--- src/rtl/top_cipher_iter_if.sv ---
// rtl/top_cipher_iter_if.sv - request/response handshake bundle for the iterative cipher core
interface top_cipher_iter_if #(
   parameter int DATAW = 32
);
   logic             in_valid_i;
   logic             in_ready_o;
   logic             mode_i;
   logic [DATAW-1:0] ptext_i;
   logic [DATAW-1:0] key_i;
   logic             out_valid_o;
   logic             out_ready_i;
   logic [DATAW-1:0] cipher_o;
   logic             busy_o;

   modport master (
      output in_valid_i, mode_i, ptext_i, key_i, out_ready_i,
      input  in_ready_o, out_valid_o, cipher_o, busy_o
   );

   modport slave (
      input  in_valid_i, mode_i, ptext_i, key_i, out_ready_i,
      output in_ready_o, out_valid_o, cipher_o, busy_o
   );
endinterface

--- src/rtl/top_cipher_iter.sv ---
// rtl/top_cipher_iter.sv - iterative Feistel block cipher, one round per clock
module top_cipher_iter #(
   parameter int DATAW  = 32,
   parameter int ROUNDS = 16
) (
   input logic             clk_i,
   input logic             rst_i,
   top_cipher_iter_if.slave bus
);
   localparam int H = DATAW / 2;
   localparam logic [7:0] LAST = 8'(ROUNDS - 1);

   typedef enum logic [1:0] {IDLE, RUN, DONE} state_t;

   state_t           state_q, state_d;
   logic [H-1:0]     l_q, r_q, key_q;
   logic             mode_q;
   logic [7:0]       cnt_q;
   logic [DATAW-1:0] cipher_q;

   logic             accept;
   logic             last_round;
   logic [H-1:0]     rk, f_in, f_out, l_next, r_next;
   logic             unused_key;

   // Rotation by a variable amount below H: take the upper half of a doubled word.
   function automatic logic [H-1:0] rotl(input logic [H-1:0] x, input int unsigned amt);
      logic [2*H-1:0] wide;
      wide = {x, x} << amt;
      return wide[2*H-1:H];
   endfunction

   assign unused_key = ^bus.key_i[DATAW-1:H];

   assign accept     = (state_q == IDLE) && bus.in_valid_i;
   assign last_round = mode_q ? (cnt_q == 8'd0) : (cnt_q == LAST);

   assign rk    = rotl(key_q, 32'(cnt_q) % H) ^ H'(cnt_q);
   assign f_in  = mode_q ? l_q : r_q;
   assign f_out = (rotl(f_in, 3) + rk) ^ (f_in >> 1);

   // Decrypt walks the same network backwards, so the F input is the left half.
   always_comb begin
      l_next = r_q;
      r_next = l_q ^ f_out;
      if (mode_q) begin
         l_next = r_q ^ f_out;
         r_next = l_q;
      end
   end

   always_ff @(posedge clk_i or posedge rst_i) begin
      if (rst_i) state_q <= IDLE;
      else       state_q <= state_d;
   end

   always_comb begin
      state_d         = state_q;
      bus.in_ready_o  = 1'b0;
      bus.out_valid_o = 1'b0;
      bus.busy_o      = 1'b1;
      case (state_q)
         IDLE: begin
            bus.in_ready_o = 1'b1;
            bus.busy_o     = 1'b0;
            if (bus.in_valid_i) state_d = RUN;
         end
         RUN: begin
            if (last_round) state_d = DONE;
         end
         DONE: begin
            bus.out_valid_o = 1'b1;
            if (bus.out_ready_i) state_d = IDLE;
         end
         default: state_d = IDLE;
      endcase
   end

   // The counter is held at its terminal value rather than stepped past it.
   always_ff @(posedge clk_i or posedge rst_i) begin
      if (rst_i) begin
         l_q      <= '0;
         r_q      <= '0;
         key_q    <= '0;
         mode_q   <= 1'b0;
         cnt_q    <= 8'd0;
         cipher_q <= '0;
      end else if (accept) begin
         l_q    <= bus.ptext_i[DATAW-1:H];
         r_q    <= bus.ptext_i[H-1:0];
         key_q  <= bus.key_i[H-1:0];
         mode_q <= bus.mode_i;
         cnt_q  <= bus.mode_i ? LAST : 8'd0;
      end else if (state_q == RUN) begin
         l_q <= l_next;
         r_q <= r_next;
         if (last_round)  cipher_q <= {l_next, r_next};
         else if (mode_q) cnt_q    <= cnt_q - 8'd1;
         else             cnt_q    <= cnt_q + 8'd1;
      end
   end

   assign bus.cipher_o = cipher_q;
endmodule

--- src/flat_wrapper.sv ---
// flat-port wrapper written by rule: the top's interface ports become plain ports
module top_cipher_iter_flat 
#(
   parameter int DATAW  = 32,
   parameter int ROUNDS = 16
)
  (clk_i, rst_i, bus_in_valid_i, bus_mode_i, bus_ptext_i, bus_key_i, bus_out_ready_i, bus_in_ready_o, bus_out_valid_o, bus_cipher_o, bus_busy_o);
  top_cipher_iter_if #(.DATAW(DATAW)) bus_i ();
  input logic clk_i;
  input logic rst_i;
  input wire logic [$bits(bus_i.in_valid_i)-1:0] bus_in_valid_i;
  input wire logic [$bits(bus_i.mode_i)-1:0] bus_mode_i;
  input wire logic [$bits(bus_i.ptext_i)-1:0] bus_ptext_i;
  input wire logic [$bits(bus_i.key_i)-1:0] bus_key_i;
  input wire logic [$bits(bus_i.out_ready_i)-1:0] bus_out_ready_i;
  output wire logic [$bits(bus_i.in_ready_o)-1:0] bus_in_ready_o;
  output wire logic [$bits(bus_i.out_valid_o)-1:0] bus_out_valid_o;
  output wire logic [$bits(bus_i.cipher_o)-1:0] bus_cipher_o;
  output wire logic [$bits(bus_i.busy_o)-1:0] bus_busy_o;
  assign bus_i.in_valid_i = bus_in_valid_i;
  assign bus_i.mode_i = bus_mode_i;
  assign bus_i.ptext_i = bus_ptext_i;
  assign bus_i.key_i = bus_key_i;
  assign bus_i.out_ready_i = bus_out_ready_i;
  assign bus_in_ready_o = bus_i.in_ready_o;
  assign bus_out_valid_o = bus_i.out_valid_o;
  assign bus_cipher_o = bus_i.cipher_o;
  assign bus_busy_o = bus_i.busy_o;
  top_cipher_iter #(.DATAW(DATAW), .ROUNDS(ROUNDS)) u_core (.clk_i(clk_i), .rst_i(rst_i), .bus(bus_i));
endmodule
--- config.mk ---
export PLATFORM = ihp-sg13g2
export DESIGN_NAME = top_cipher_iter_flat
export DESIGN_NICKNAME = d
export VERILOG_FILES = /design/src/rtl/top_cipher_iter_if.sv /design/src/rtl/top_cipher_iter.sv /design/src/flat_wrapper.sv
export SDC_FILE = /design/constraint.sdc
export NUM_CORES = 1
export LEC_CHECK = 0
export ABC_AREA = 1
export BUFFER_PORTS_ARGS = -buffer_cell sg13g2_buf_2
export CAP_MARGIN = 20
export CORE_MARGIN = 35
export CORE_UTILIZATION = 50
export DETAILED_ROUTE_END_ITERATION = 7
export PLACE_DENSITY = 0.72
export SKIP_LAST_GASP = 1
export SLEW_MARGIN = 0
export SYNTH_ARGS = -nofsm -noshare
export SYNTH_HDL_FRONTEND = slang
export SYNTH_SLANG_ARGS = --single-unit
--- constraint.sdc ---
create_clock -name clk_i -period 2.9 [get_ports clk_i]
set_input_delay 0.145 -clock clk_i [delete_from_list [all_inputs] [get_ports clk_i]]
set_output_delay 0.145 -clock clk_i [all_outputs]
set_load 0.02 [all_outputs]
# --- After elaboration in Yosys (flattened, before gate mapping) ---
# Index checks and enable logic that the tools add are counted.
totals:
  ff_bits: 91
  latchBits: 0
  ram_bits: 0
  mem_bits_ro: 0
  inputBits: 69
  output_inout_bits: 35
  elab_cells: 50
  mem_count: 0
op_classes:
  n_addsub: 3
  multipliers: 0
  div_mod_pow: 0
  order_cmp: 0
  n_eq_ne: 7
  shifts: 1
  n_mux: 20
  bitwise: 5
  n_reduce_logical: 7
ops:
  columns: ["operator", "n"]
  rows:
  - ["$mux 16", 7]
  - ["$mux 8", 4]
  - ["$shl 32x4->32", 1]
  - ["$xor 16x16->16", 2]
  - ["$add 16x16->16", 1]
  - ["$xor 16x15->16", 1]
  - ["$xor 16x8->16", 1]
  - ["$add 8x1->8 const B", 1]
  - ["$eq 8x4->1 const B", 1]
  - ["$logic_not 8->1", 1]
  - ["$sub 8x1->8 const B", 1]
  - ["$mux 2", 3]
  - ["$pmux 2 s3", 1]
  - ["$reduce_and 3->1", 2]
  - ["$mux 1", 4]
  - ["$mux 4", 1]
  - ["$ne 2x1->1 const B", 2]
  - ["$ne 2x2->1 const B", 2]
  - ["$eq 2x1->1 const B", 1]
  - ["$eq 2x2->1 const B", 1]
  - ["$logic_not 2->1", 1]
  - ["$reduce_and 2->1", 1]
  - ["$reduce_bool 2->1", 1]
  - ["$logic_and 1x1->1", 1]
  - ["$not 1->1", 1]

# --- Depth between registers and ports, before layout ---
# Gate-level depths: netlist of run 1.
depth:
  word_depth: 8
  mapped_depth: 34
  mapped_depth_nobuf: 33

# --- Least setup slack after synthesis of run 1 ---
# OpenSTA, ideal clock, no wires.
synth_path:
  kind: "register to register"
  start: "register u_core.cnt_q[0]"
  end: "register u_core.r_q[13]"
  setup_ps: 120
  t_arrival_ps: 2264
  required_ps: 2780
  slack_ps: 515
  stages_incl_launch_ff: 31
  path_buffers: 2
  period_less_slack_ps: 2385
  path_cell_list: "dfrbpq_1 buf_16 buf_16 nand2_2 nand3_1 nand3_1 nand3_1 nand2_1 nand2_1 nand3_1 o21ai_1 nand2_2 nand2_2 nand2_2 nand2_2 nand2_2 nand2_2 nand2_2 nand2_2 nand3_1 nand2_2 nand3_1 nand2_2 nand3_1 nand2_2 xnor2_1 xnor2_1 nand2_1 xnor2_1 nand2_1 nand2_1"
synth_via:
  elab_chain_len: 8
synth_rtl:
  columns: ["element", "line_no", "source"]
  rows:
  - ["start: declaration", "top_cipher_iter.sv:18", "logic [7:0] cnt_q;"]
  - ["start signal: assignment", "top_cipher_iter.sv:93", "cnt_q <= bus.mode_i ? LAST : 8'd0;"]
  - ["start signal: assignment", "top_cipher_iter.sv:98", "else if (mode_q) cnt_q <= cnt_q - 8'd1;"]
  - ["start signal: assignment", "top_cipher_iter.sv:99", "else cnt_q <= cnt_q + 8'd1;"]
  - ["$shl 32x4->32", "top_cipher_iter.sv:29", "wide = {x, x} << amt;"]
  - ["$xor 16x8->16 *", "top_cipher_iter.sv:38", "assign rk = rotl(key_q, 32'(cnt_q) % H) ^ H'(cnt_q);"]
  - ["$add 16x16->16 *", "top_cipher_iter.sv:40", "assign f_out = (rotl(f_in, 3) + rk) ^ (f_in >> 1);"]
  - ["$xor 16x15->16 *", "top_cipher_iter.sv:40", null]
  - ["$xor 16x16->16 *", "top_cipher_iter.sv:45", "r_next = l_q ^ f_out;"]
  - ["$mux 16 *", "top_cipher_iter.sv:46", "if (mode_q) begin"]
  - ["$mux 16 *", "top_cipher_iter.sv:94", "end else if (state_q == RUN) begin"]
  - ["$mux 16 *", "top_cipher_iter.sv:88", "end else if (accept) begin"]
  - ["end signal: assignment", "top_cipher_iter.sv:90", "r_q <= bus.ptext_i[H-1:0];"]
  - ["end signal: assignment", "top_cipher_iter.sv:96", "r_q <= r_next;"]
  - ["end: declaration", "top_cipher_iter.sv:16", "logic [H-1:0] l_q, r_q, key_q;"]
# Every way passes the cells marked *; elsewhere a longest branch is shown, timed or not. The select of a mux whose other input is x is not followed.
# A chain may end at the register's enable or synchronous reset.

# --- Worst setup path in the final report of run 1 ---
layout_path:
  start: "register u_core.cnt_q[0]"
  end: "register u_core.cipher_q[13], in the netlist u_core.bus.cipher_o[13]"
layout_via:
  elab_chain_len: 6
  word_cells_on_any_way: 10
  cone_classes: "1 x add/sub; 1 x eq/ne; 1 x shift; 2 x mux; 3 x bitwise; 2 x reduce/logical"
layout_rtl:
  columns: ["element", "line_no", "source"]
  rows:
  - ["$shl 32x4->32", "top_cipher_iter.sv:29", null]
  - ["$xor 16x8->16", "top_cipher_iter.sv:38", null]
  - ["$add 16x16->16", "top_cipher_iter.sv:40", null]
  - ["$xor 16x15->16", "top_cipher_iter.sv:40", null]
  - ["$xor 16x16->16", "top_cipher_iter.sv:45", null]
  - ["$mux 16", "top_cipher_iter.sv:46", null]
  - ["end signal: assignment", "top_cipher_iter.sv:97", "if (last_round) cipher_q <= {l_next, r_next};"]
  - ["end: declaration", "top_cipher_iter.sv:19", "logic [DATAW-1:0] cipher_q;"]
# Parallel ways exist; a longest one is shown, timed or not.

==> results of run 1 <==
[Yosys cell counts]
master,number,share of area (%)
nand2_1,163,11
nand3_1,101,8.3
dfrbpq_1,91,40
inv_1,68,3.3
nor2_1,59,3.9
a21oi_1,56,4.6
o21ai_1,55,4.5
xnor2_1,55,7.2
a22oi_1,28,2.7
buf_1,24,1.6
nand2_2,24,2.4
mux2_1,17,2.8
nor2b_1,13,1.1
nand2b_1,12,0.98
buf_2,11,0.90
xor2_1,11,1.4
a221oi_1,4,0.52
buf_8,4,0.85
nand4_1,3,0.29
buf_16,2,0.82
inv_2,2,0.13
inv_4,2,0.20
nand2b_2,2,0.26
and2_1,1,0.082
buf_4,1,0.13
nor4_1,1,0.098
or2_1,1,0.082
or2_2,1,0.098
[worst min-delay path by stage]
stage          depth (start not counted)                       to               startpoint
3_5_place_dp                           2  u_core.bus.cipher_o[14]  u_core.bus.cipher_o[14]
6_report                               3            u_core.l_q[8]          bus_ptext_i[24]
3_3_place_gp                           2  u_core.bus.cipher_o[12]  u_core.bus.cipher_o[12]
5_1_grt                                2          u_core.key_q[4]             bus_key_i[4]
2_1_floorplan                          2            u_core.l_q[6]          bus_ptext_i[22]
4_1_cts                                2         u_core.key_q[15]            bus_key_i[15]
[registers in the layout, indices dropped and copies added, names as in the netlist]
name                 count
u_core.bus.cipher_o     32
u_core.key_q            16
u_core.l_q              16
u_core.r_q              16
u_core.cnt_q             8
u_core.state_q           2
u_core.mode_q            1
[routing by layer]
metal | GRT usage (%) | part of all wire, % | up-vias
Metal1 | - | - | 3052
Metal2 | 14.8 | 50 | 2609
Metal4 | 0 | 2.5 | 2
Metal3 | 11.8 | 48 | 130
Metal5 | 0 | 0.0083 | -
[layout by cell type, fill, tap and decap left out, drive strengths merged, types with 2 or more instances in the layout]
master,n
or2,2
nor2b,13
a21oi,56
xor2,11
inv,77
o21ai,55
buf,200
nor2,59
a221oi,4
a22oi,28
mux2,17
dfrbpq,91
nand2b,14
nand2,187
nand4,3
nand3,101
xnor2,55
[metrics by stage]
step	hold slack (ns)	utilization, %	cells	area [um^2]	worst slack, ns
floorplan	0.264	-	812	11100	0.515
global placement	0.281	56.0	930	12000	0.133
detailed placement	0.284	56.0	930	12000	0.0513
CTS	0.0161	59.6	952	12700	0.0374
global route	0.0167	60.7	975	13000	-0.0598
finish	0.0350	60.7	975	13000	0.168
[timing repair]
item                       CTS  global route
setup buffers                0            23
setup endpoints to repair    0            29
gates resized for setup      0            14
[final cells by class]
class	instances	area, um^2	area share [%]
clock buffer	17	749	5.78
clock inverter	5	27.2	0.210
inverter	72	406	3.13
multi-input combinational	607	5780	44.5
sequential	91	4460	34.4
timing repair buffer	183	1550	12.0
[logic make-up after synthesis]
group / count (synthesis) / share of synthesized area, %
simple gates: 381 / 28.1
compound gates: 143 / 12.3
buf+inv: 114 / 7.93
flops: 91 / 40.2
xor+xnor: 66 / 8.64
mux: 17 / 2.78
[worst max-delay path: cells and delay by family, from the launching register on]
kind / cells / cell delay (ns)
AO/OA/AOI/OAI: 1 / 0.18
XOR/XNOR: 3 / 0.35
buffers and inverters: 2 / 0.16
flip-flops: 1 / 0.24
AND/OR/NAND/NOR: 23 / 1.72
==> results.yml, run 1 <==
worst_setup_path:
  worstRegToRegCells: 29
  setup.worst_path.start_class: "flip-flop"
  ff2ff_setup_slack_ns: 0.17
  cp_slowest_cell: "dfrbpq_2"
  r2r-start: "u_core.cnt_q[0]"
  reg2reg_to: "u_core.bus.cipher_o[13]"
  worstPathArrival_ns: 2.92
  cp_common_cell: "nand2_2"
  endpoint_kind: "flip-flop"
  worstSetupStartpoint: "u_core.cnt_q[0]"
  crit_end: "u_core.bus.cipher_o[13]"
  crit_fanout: 8
  worstSetupPathType: "flip-flop to flip-flop"
  worstPathRequired_ns: 3.09
  max_stage_delay_ns: 0.24
clocking:
  root_buffer: "buf_8"
  cts_tree: "done"
  clkSinkCount: 91
  clk_latency_ns: 0.30
  clkTransAtPathRegs_ns: 0.03
  hold_buffers: 0
  clock_path_buffers: 2
  cts_made_buffers: 17
  cts_max_level: 4
die:
  fp.dieH_um: 219
  core-area_mm2: 0.0214
  start_util_pct: 51.9
  dieArea_mm2: 0.0479
  ios: 104
  taps: 0
  num_rows: 38
  dieWidth_um: 219
run:
  drv_cap: 0
routing:
  route.metal4.wl_um: 605
  drtPass1Iterations: 4
  drt-initial-drc-count: 270
  drt-metal2-wl_um: 11900
  wl_metal3_um: 11500
  ant_nets: 0
  finalWirelength_um: 24100
  post_drt_wl_per_cell_um: 24.7
  viasPerCell: 5.94
  drc: 0
  vias: 5793
outcome:
  violations: "max-fanout violations"
  status: "finished, violations left"
synth:
  yosys_warnings: 1
  syn_area_mm2: 0.0111
  synth_cells: 812
  syn_nets: 881
  yosys.cell_types.count: 28
  ys_seq_area_share_pct: 40.2
  syn_area_per_cell_um2: 13.7
  ys_ff_latch: 91
placement:
  gp_congestion: 0.519
  portBuffers: 87
  hpwl_um: 19200
cells_and_area:
  n_antenna_cell: 0
  drive_gt1_share_pct: 15.7
  nFillCells: 1167
  nets: 1041
  area_growth_syn_to_layout_pct: 17.0
sta:
  period_needed_ns: 2.73
  worst_slew_pin_slew_ns: 0.297
  fmax_mhz: 366
  setup_viol: 0
  rsz0062_at_grt: "yes"
  tns_ns: 0
  drv_slew: 0
  hold_viol: 0
  fin_worst_skew_ns: 0.00432
  timing.final.crit_share_pct: 94.2
  drv_fanout: 1
  slew_headroom_pct: 88.1
grt:
  grt_pass1_vias: 5761
  grtUsageTotal_pct: 6.57
  antenna_found_initial: 0
  grt_pass1_wl_um: 36700
  grt_max_degree: 17
  grt_overflow: 0
worst_hold_path:
  min_path_type: "input port to flip-flop"
Power of run 1 is not shown: default switching activity piles up to over one toggle a cycle in this logic, so the estimate is an artifact.
==> run 2: changes to the inputs <==
CELL_PAD_IN_SITES_DETAIL_PLACEMENT = 1   (was not set)
CELL_PAD_IN_SITES_GLOBAL_PLACEMENT = 2   (was not set)
CORE_UTILIZATION = 36   (was 50)
PLACE_DENSITY = not set   (was 0.72)
PLACE_DENSITY_LB_ADDON = 0.1   (was not set)
==> results.yml, run 2 (synthesis results as in run 1) <==
worst_setup_path:
  worstRegToRegCells: 32
  ff2ff_setup_slack_ns: 0.02
  worstSetupStartpoint: "u_core.cnt_q[0]"
  endpoint_kind: "flip-flop"
  cp_common_cell: "nand2_2"
  worstPathRequired_ns: 3.08
  crit_fanout: 8
  worstPathArrival_ns: 3.06
  setup.worst_path.start_class: "flip-flop"
  reg2reg_to: "u_core.r_q[12]"
  cp_slowest_cell: "dfrbpq_2"
  r2r-start: "u_core.cnt_q[0]"
  max_stage_delay_ns: 0.26
  crit_end: "u_core.r_q[12]"
  worstSetupPathType: "flip-flop to flip-flop"
outcome:
  status: "finished, violations left"
  violations: "max-fanout violations"
routing:
  viasPerCell: 5.93
  drt-initial-drc-count: 195
  wl_metal3_um: 13400
  drtPass1Iterations: 4
  vias: 5977
  post_drt_wl_per_cell_um: 29.0
  finalWirelength_um: 29200
  drt-metal2-wl_um: 15300
  route.metal4.wl_um: 575
  drc: 0
  ant_nets: 0
sta:
  drv_slew: 0
  hold_viol: 0
  setup_viol: 0
  fmax_mhz: 347
  fin_worst_skew_ns: 0.00457
  setup_ws_ns: 0.0196
  period_needed_ns: 2.88
  drv_fanout: 1
  slew_headroom_pct: 78.7
  timing.final.crit_share_pct: 99.3
  worst_slew_pin_slew_ns: 0.534
  rsz0062_at_grt: "yes"
cells_and_area:
  area_growth_syn_to_layout_pct: 20.1
  drive_gt1_share_pct: 16.7
  n_antenna_cell: 0
  nets: 1074
  layout_common_cells: "nand2_1 (146), buf_1 (116), nand3_1 (101)"
  instances_no_fill: 1008
  largest_register_ffs: 32
  final_common_cell: "nand2_1"
placement:
  place_inst: 940
  dp_slack_ns: 0.0811
  hpwl_um: 23400
  portBuffers: 87
  gp_congestion: 0.511
grt:
  grt_overflow: 0
  grt_pass1_wl_um: 44100
  antenna_found_initial: 0
  grt_max_degree: 17
  grtUsageTotal_pct: 6.28
  grt_pass1_vias: 6327
clocking:
  clk_latency_ns: 0.30
  clock_path_buffers: 2
  cts_max_level: 4
  clkTransAtPathRegs_ns: 0.03
  clkSinkCount: 91
  cts_made_buffers: 17
  root_buffer: "buf_8"
  cts_tree: "done"
die:
  dieWidth_um: 246
  dieArea_mm2: 0.0603
  fp.dieH_um: 246
  taps: 0
  start_util_pct: 37.2
  num_rows: 45
  ios: 104
  core-area_mm2: 0.0298
worst_hold_path:
  min_path_type: "input port to flip-flop"
run:
  drv_cap: 0
-- run 2: metal layers --
metal,vias up,part of all wire [%],GRT usage [%]
Metal1,3132,-,-
Metal2,2771,52,14.9
Metal3,74,46,10.6
Metal4,0,2.0,0
Metal5,-,0,0
-- run 2: through the flow --
| step | utilization (%) | instance area (um^2) | hold WS [ns] | setup TNS [ns] |
|---|---|---|---|---|
| after global placement | 40.3 | 12000 | 0.283 | 0 |
| final | 44.7 | 13300 | 0.0337 | 0 |
| after floorplan | - | 11100 | 0.264 | 0 |
| after CTS | 43.0 | 12800 | 0.0106 | 0 |
| after detailed placement | 40.4 | 12000 | 0.283 | 0 |
| after global routing | 44.7 | 13300 | -0.00193 | -3.96 |
-- run 2: layout make-up --
cell class	instances	area, um^2
Clock buffer	17	749
Fill cell	2185	16500
Sequential cell	91	4460
Timing Repair Buffer	216	1850
Multi-Input combinational cell	607	5820
Clock inverter	5	27.2
Inverter	72	414
-- run 2: critical path, delay by kind of cell (launching register included) --
kind / cells / cell delay, ns
AOI/OAI and AO/OA: 1 / 0.21
and+or+nand+nor: 26 / 1.85
DFF: 1 / 0.26
xor gates and xnor gates: 1 / 0.10
buffers and inverters: 4 / 0.34
-- run 2: repair_timing --
item	in CTS	in global routing
hold buffers	0	0
endpoints found under the setup margin	0	26
setup buffers	0	46
gates resized for setup	0	37
-- run 2: worst min path at each step --
| stage | cells past startpoint | start | slack [ns] | to |
|---|---|---|---|---|
| 5_1_grt | 2 | bus_key_i[11] | -0.002 | u_core.key_q[11] |
| 3_5_place_dp | 2 | u_core.bus.cipher_o[30] | 0.28 | u_core.bus.cipher_o[30] |
| 6_report | 2 | bus_key_i[8] | 0.03 | u_core.key_q[8] |
| 4_1_cts | 3 | bus_ptext_i[23] | 0.01 | u_core.l_q[7] |
| 3_3_place_gp | 2 | u_core.bus.cipher_o[15] | 0.28 | u_core.bus.cipher_o[15] |
| 2_1_floorplan | 2 | bus_ptext_i[22] | 0.26 | u_core.l_q[6] |
Power of run 2 is left out for the same reason.
==> run 3: changes to the inputs <==
clock period = 3 ns   (was 2.9 ns; I/O delays follow)
==> results.yml, run 3 (synthesis results as in run 1) <==
cells_and_area:
  drive_gt1_share_pct: 15.2
  nets: 1034
  largest_register_ffs: 32
  final_common_cell: "nand2_1"
  area_growth_syn_to_layout_pct: 16.0
  n_antenna_cell: 0
  layout_common_cells: "nand2_1 (162), nand3_1 (101), buf_2 (94)"
  instances_no_fill: 968
grt:
  grt_pass1_wl_um: 43800
  grt_max_degree: 17
  grt_overflow: 0
  grt_pass1_vias: 6421
  grtUsageTotal_pct: 6.19
  antenna_found_initial: 0
sta:
  whs_ns: 0.0434
  timing.final.crit_share_pct: 91.1
  drv_slew: 0
  hold_viol: 0
  fmax_mhz: 366
  worst_slew_pin_slew_ns: 0.539
  period_needed_ns: 2.73
  fin_worst_skew_ns: 0.0167
  slew_headroom_pct: 78.5
  setup_viol: 0
  drv_fanout: 1
die:
  dieWidth_um: 246
  taps: 0
  ios: 104
  core-area_mm2: 0.0298
  dieArea_mm2: 0.0603
  start_util_pct: 37.2
  num_rows: 45
  fp.dieH_um: 246
clocking:
  clk_latency_ns: 0.31
  clkTransAtPathRegs_ns: 0.03
  clock_path_buffers: 2
  clkSinkCount: 91
  root_buffer: "buf_8"
  cts_made_buffers: 17
  cts_tree: "done"
  cts_max_level: 4
  hold_buffers: 0
worst_setup_path:
  cp_slowest_cell: "dfrbpq_2"
  max_stage_delay_ns: 0.21
  crit_fanout: 8
  r2r-start: "u_core.cnt_q[0]"
  worstSetupPathType: "flip-flop to flip-flop"
  setup.worst_path.start_class: "flip-flop"
  worstPathArrival_ns: 2.92
  ff2ff_setup_slack_ns: 0.27
  reg2reg_to: "u_core.l_q[12]"
  worstPathRequired_ns: 3.19
  cp_common_cell: "nand2_2"
  worstRegToRegCells: 30
  endpoint_kind: "flip-flop"
  cp.buffers_inverters: 2
  cp_top_family: "simple AND/OR/NAND/NOR gates"
routing:
  vias: 5778
  finalWirelength_um: 28200
  drt-initial-drc-count: 169
  wl_metal3_um: 13200
  ant_nets: 0
  route.metal4.wl_um: 162
  routed.top_layer: "Metal5"
  viasPerCell: 5.97
  drtPass1Iterations: 4
  drc: 0
  post_drt_wl_per_cell_um: 29.1
  drt-metal2-wl_um: 14800
worst_hold_path:
  min_path_type: "input port to flip-flop"
  whs_path_depth: 2
  holdPathEnd: "u_core.key_q[13]"
  hp-start: "bus_key_i[13]"
placement:
  gp_congestion: 0.511
  portBuffers: 87
  place_inst: 933
  hpwl_um: 23100
outcome:
  status: "finished, violations left"
  violations: "max-fanout violations"
run:
  drv_cap: 0
==> run 3: changes by cell type in the layout (fill, tap and decap cells not counted) <==
| cell | previous run | this run |
|---|---|---|
| nor2_2 | 1 | 0 |
| buf_1 | 116 | 80 |
| buf_16 | 17 | 16 |
| buf_8 | 5 | 1 |
| buf_2 | 93 | 94 |
| inv_4 | 1 | 2 |
| nand2_1 | 146 | 162 |
| inv_8 | 1 | 0 |
| nor2_1 | 58 | 59 |
| nand2_2 | 41 | 25 |
==> run 3: how the worst max path moves through the flow <==
stage | cells past startpoint | to | startpoint | slack [ns]
2_1_floorplan | 30 | u_core.r_q[13] | u_core.cnt_q[0] | 0.62
3_3_place_gp | 32 | u_core.bus.cipher_o[12] | u_core.cnt_q[0] | 0.21
3_5_place_dp | 30 | u_core.bus.cipher_o[28] | u_core.cnt_q[0] | 0.12
4_1_cts | 29 | u_core.l_q[12] | u_core.cnt_q[0] | 0.08
5_1_grt | 32 | u_core.r_q[15] | u_core.cnt_q[0] | -0.01
6_report | 30 | u_core.l_q[12] | u_core.cnt_q[0] | 0.27
==> run 3: worst reg2reg max path, delay by kind of cell (launching register included) <==
family	cells	stage delay [ns]
AOI/OAI and AO/OA	1	0.17
xor gates and xnor gates	1	0.18
buffers and inverters	2	0.18
DFF	1	0.21
and+or+nand+nor	26	1.92
==> run 3: layer usage <==
layer / vias to the layer above / track usage (%)
Metal5: - / 0
Metal4: 2 / 0
Metal3: 31 / 10.6
Metal2: 2696 / 14.5
Metal1: 3049 / -
==> run 3: through the flow <==
| step | setup TNS (ns) | setup WS (ns) | util (%) | cell area (um^2) |
|---|---|---|---|---|
| 2_1_floorplan | 0 | 0.615 | - | 11100 |
| 3_3_place_gp | 0 | 0.209 | 40.2 | 12000 |
| 3_5_place_dp | 0 | 0.117 | 40.2 | 12000 |
| 4_1_cts | 0 | 0.0752 | 42.8 | 12700 |
| 5_1_grt | -0.0293 | -0.0118 | 43.2 | 12900 |
| 6_report | 0 | 0.267 | 43.2 | 12900 |
==> run 3: area by class of cell <==
cell class	instances	area, um^2
clock buffer	17	749
clock inverter	5	27.2
fill	2187	16900
inverter	72	406
multi-input combinational	607	5760
sequential	91	4460
timing repair buffer	176	1460
==> run 3: timing repair <==
| action | CTS | global route |
|---|---|---|
| setup buffers | 0 | 13 |
| setup endpoints to repair | 0 | 22 |
| resized for setup | 0 | 10 |
Power of run 3 is left out for the same reason.
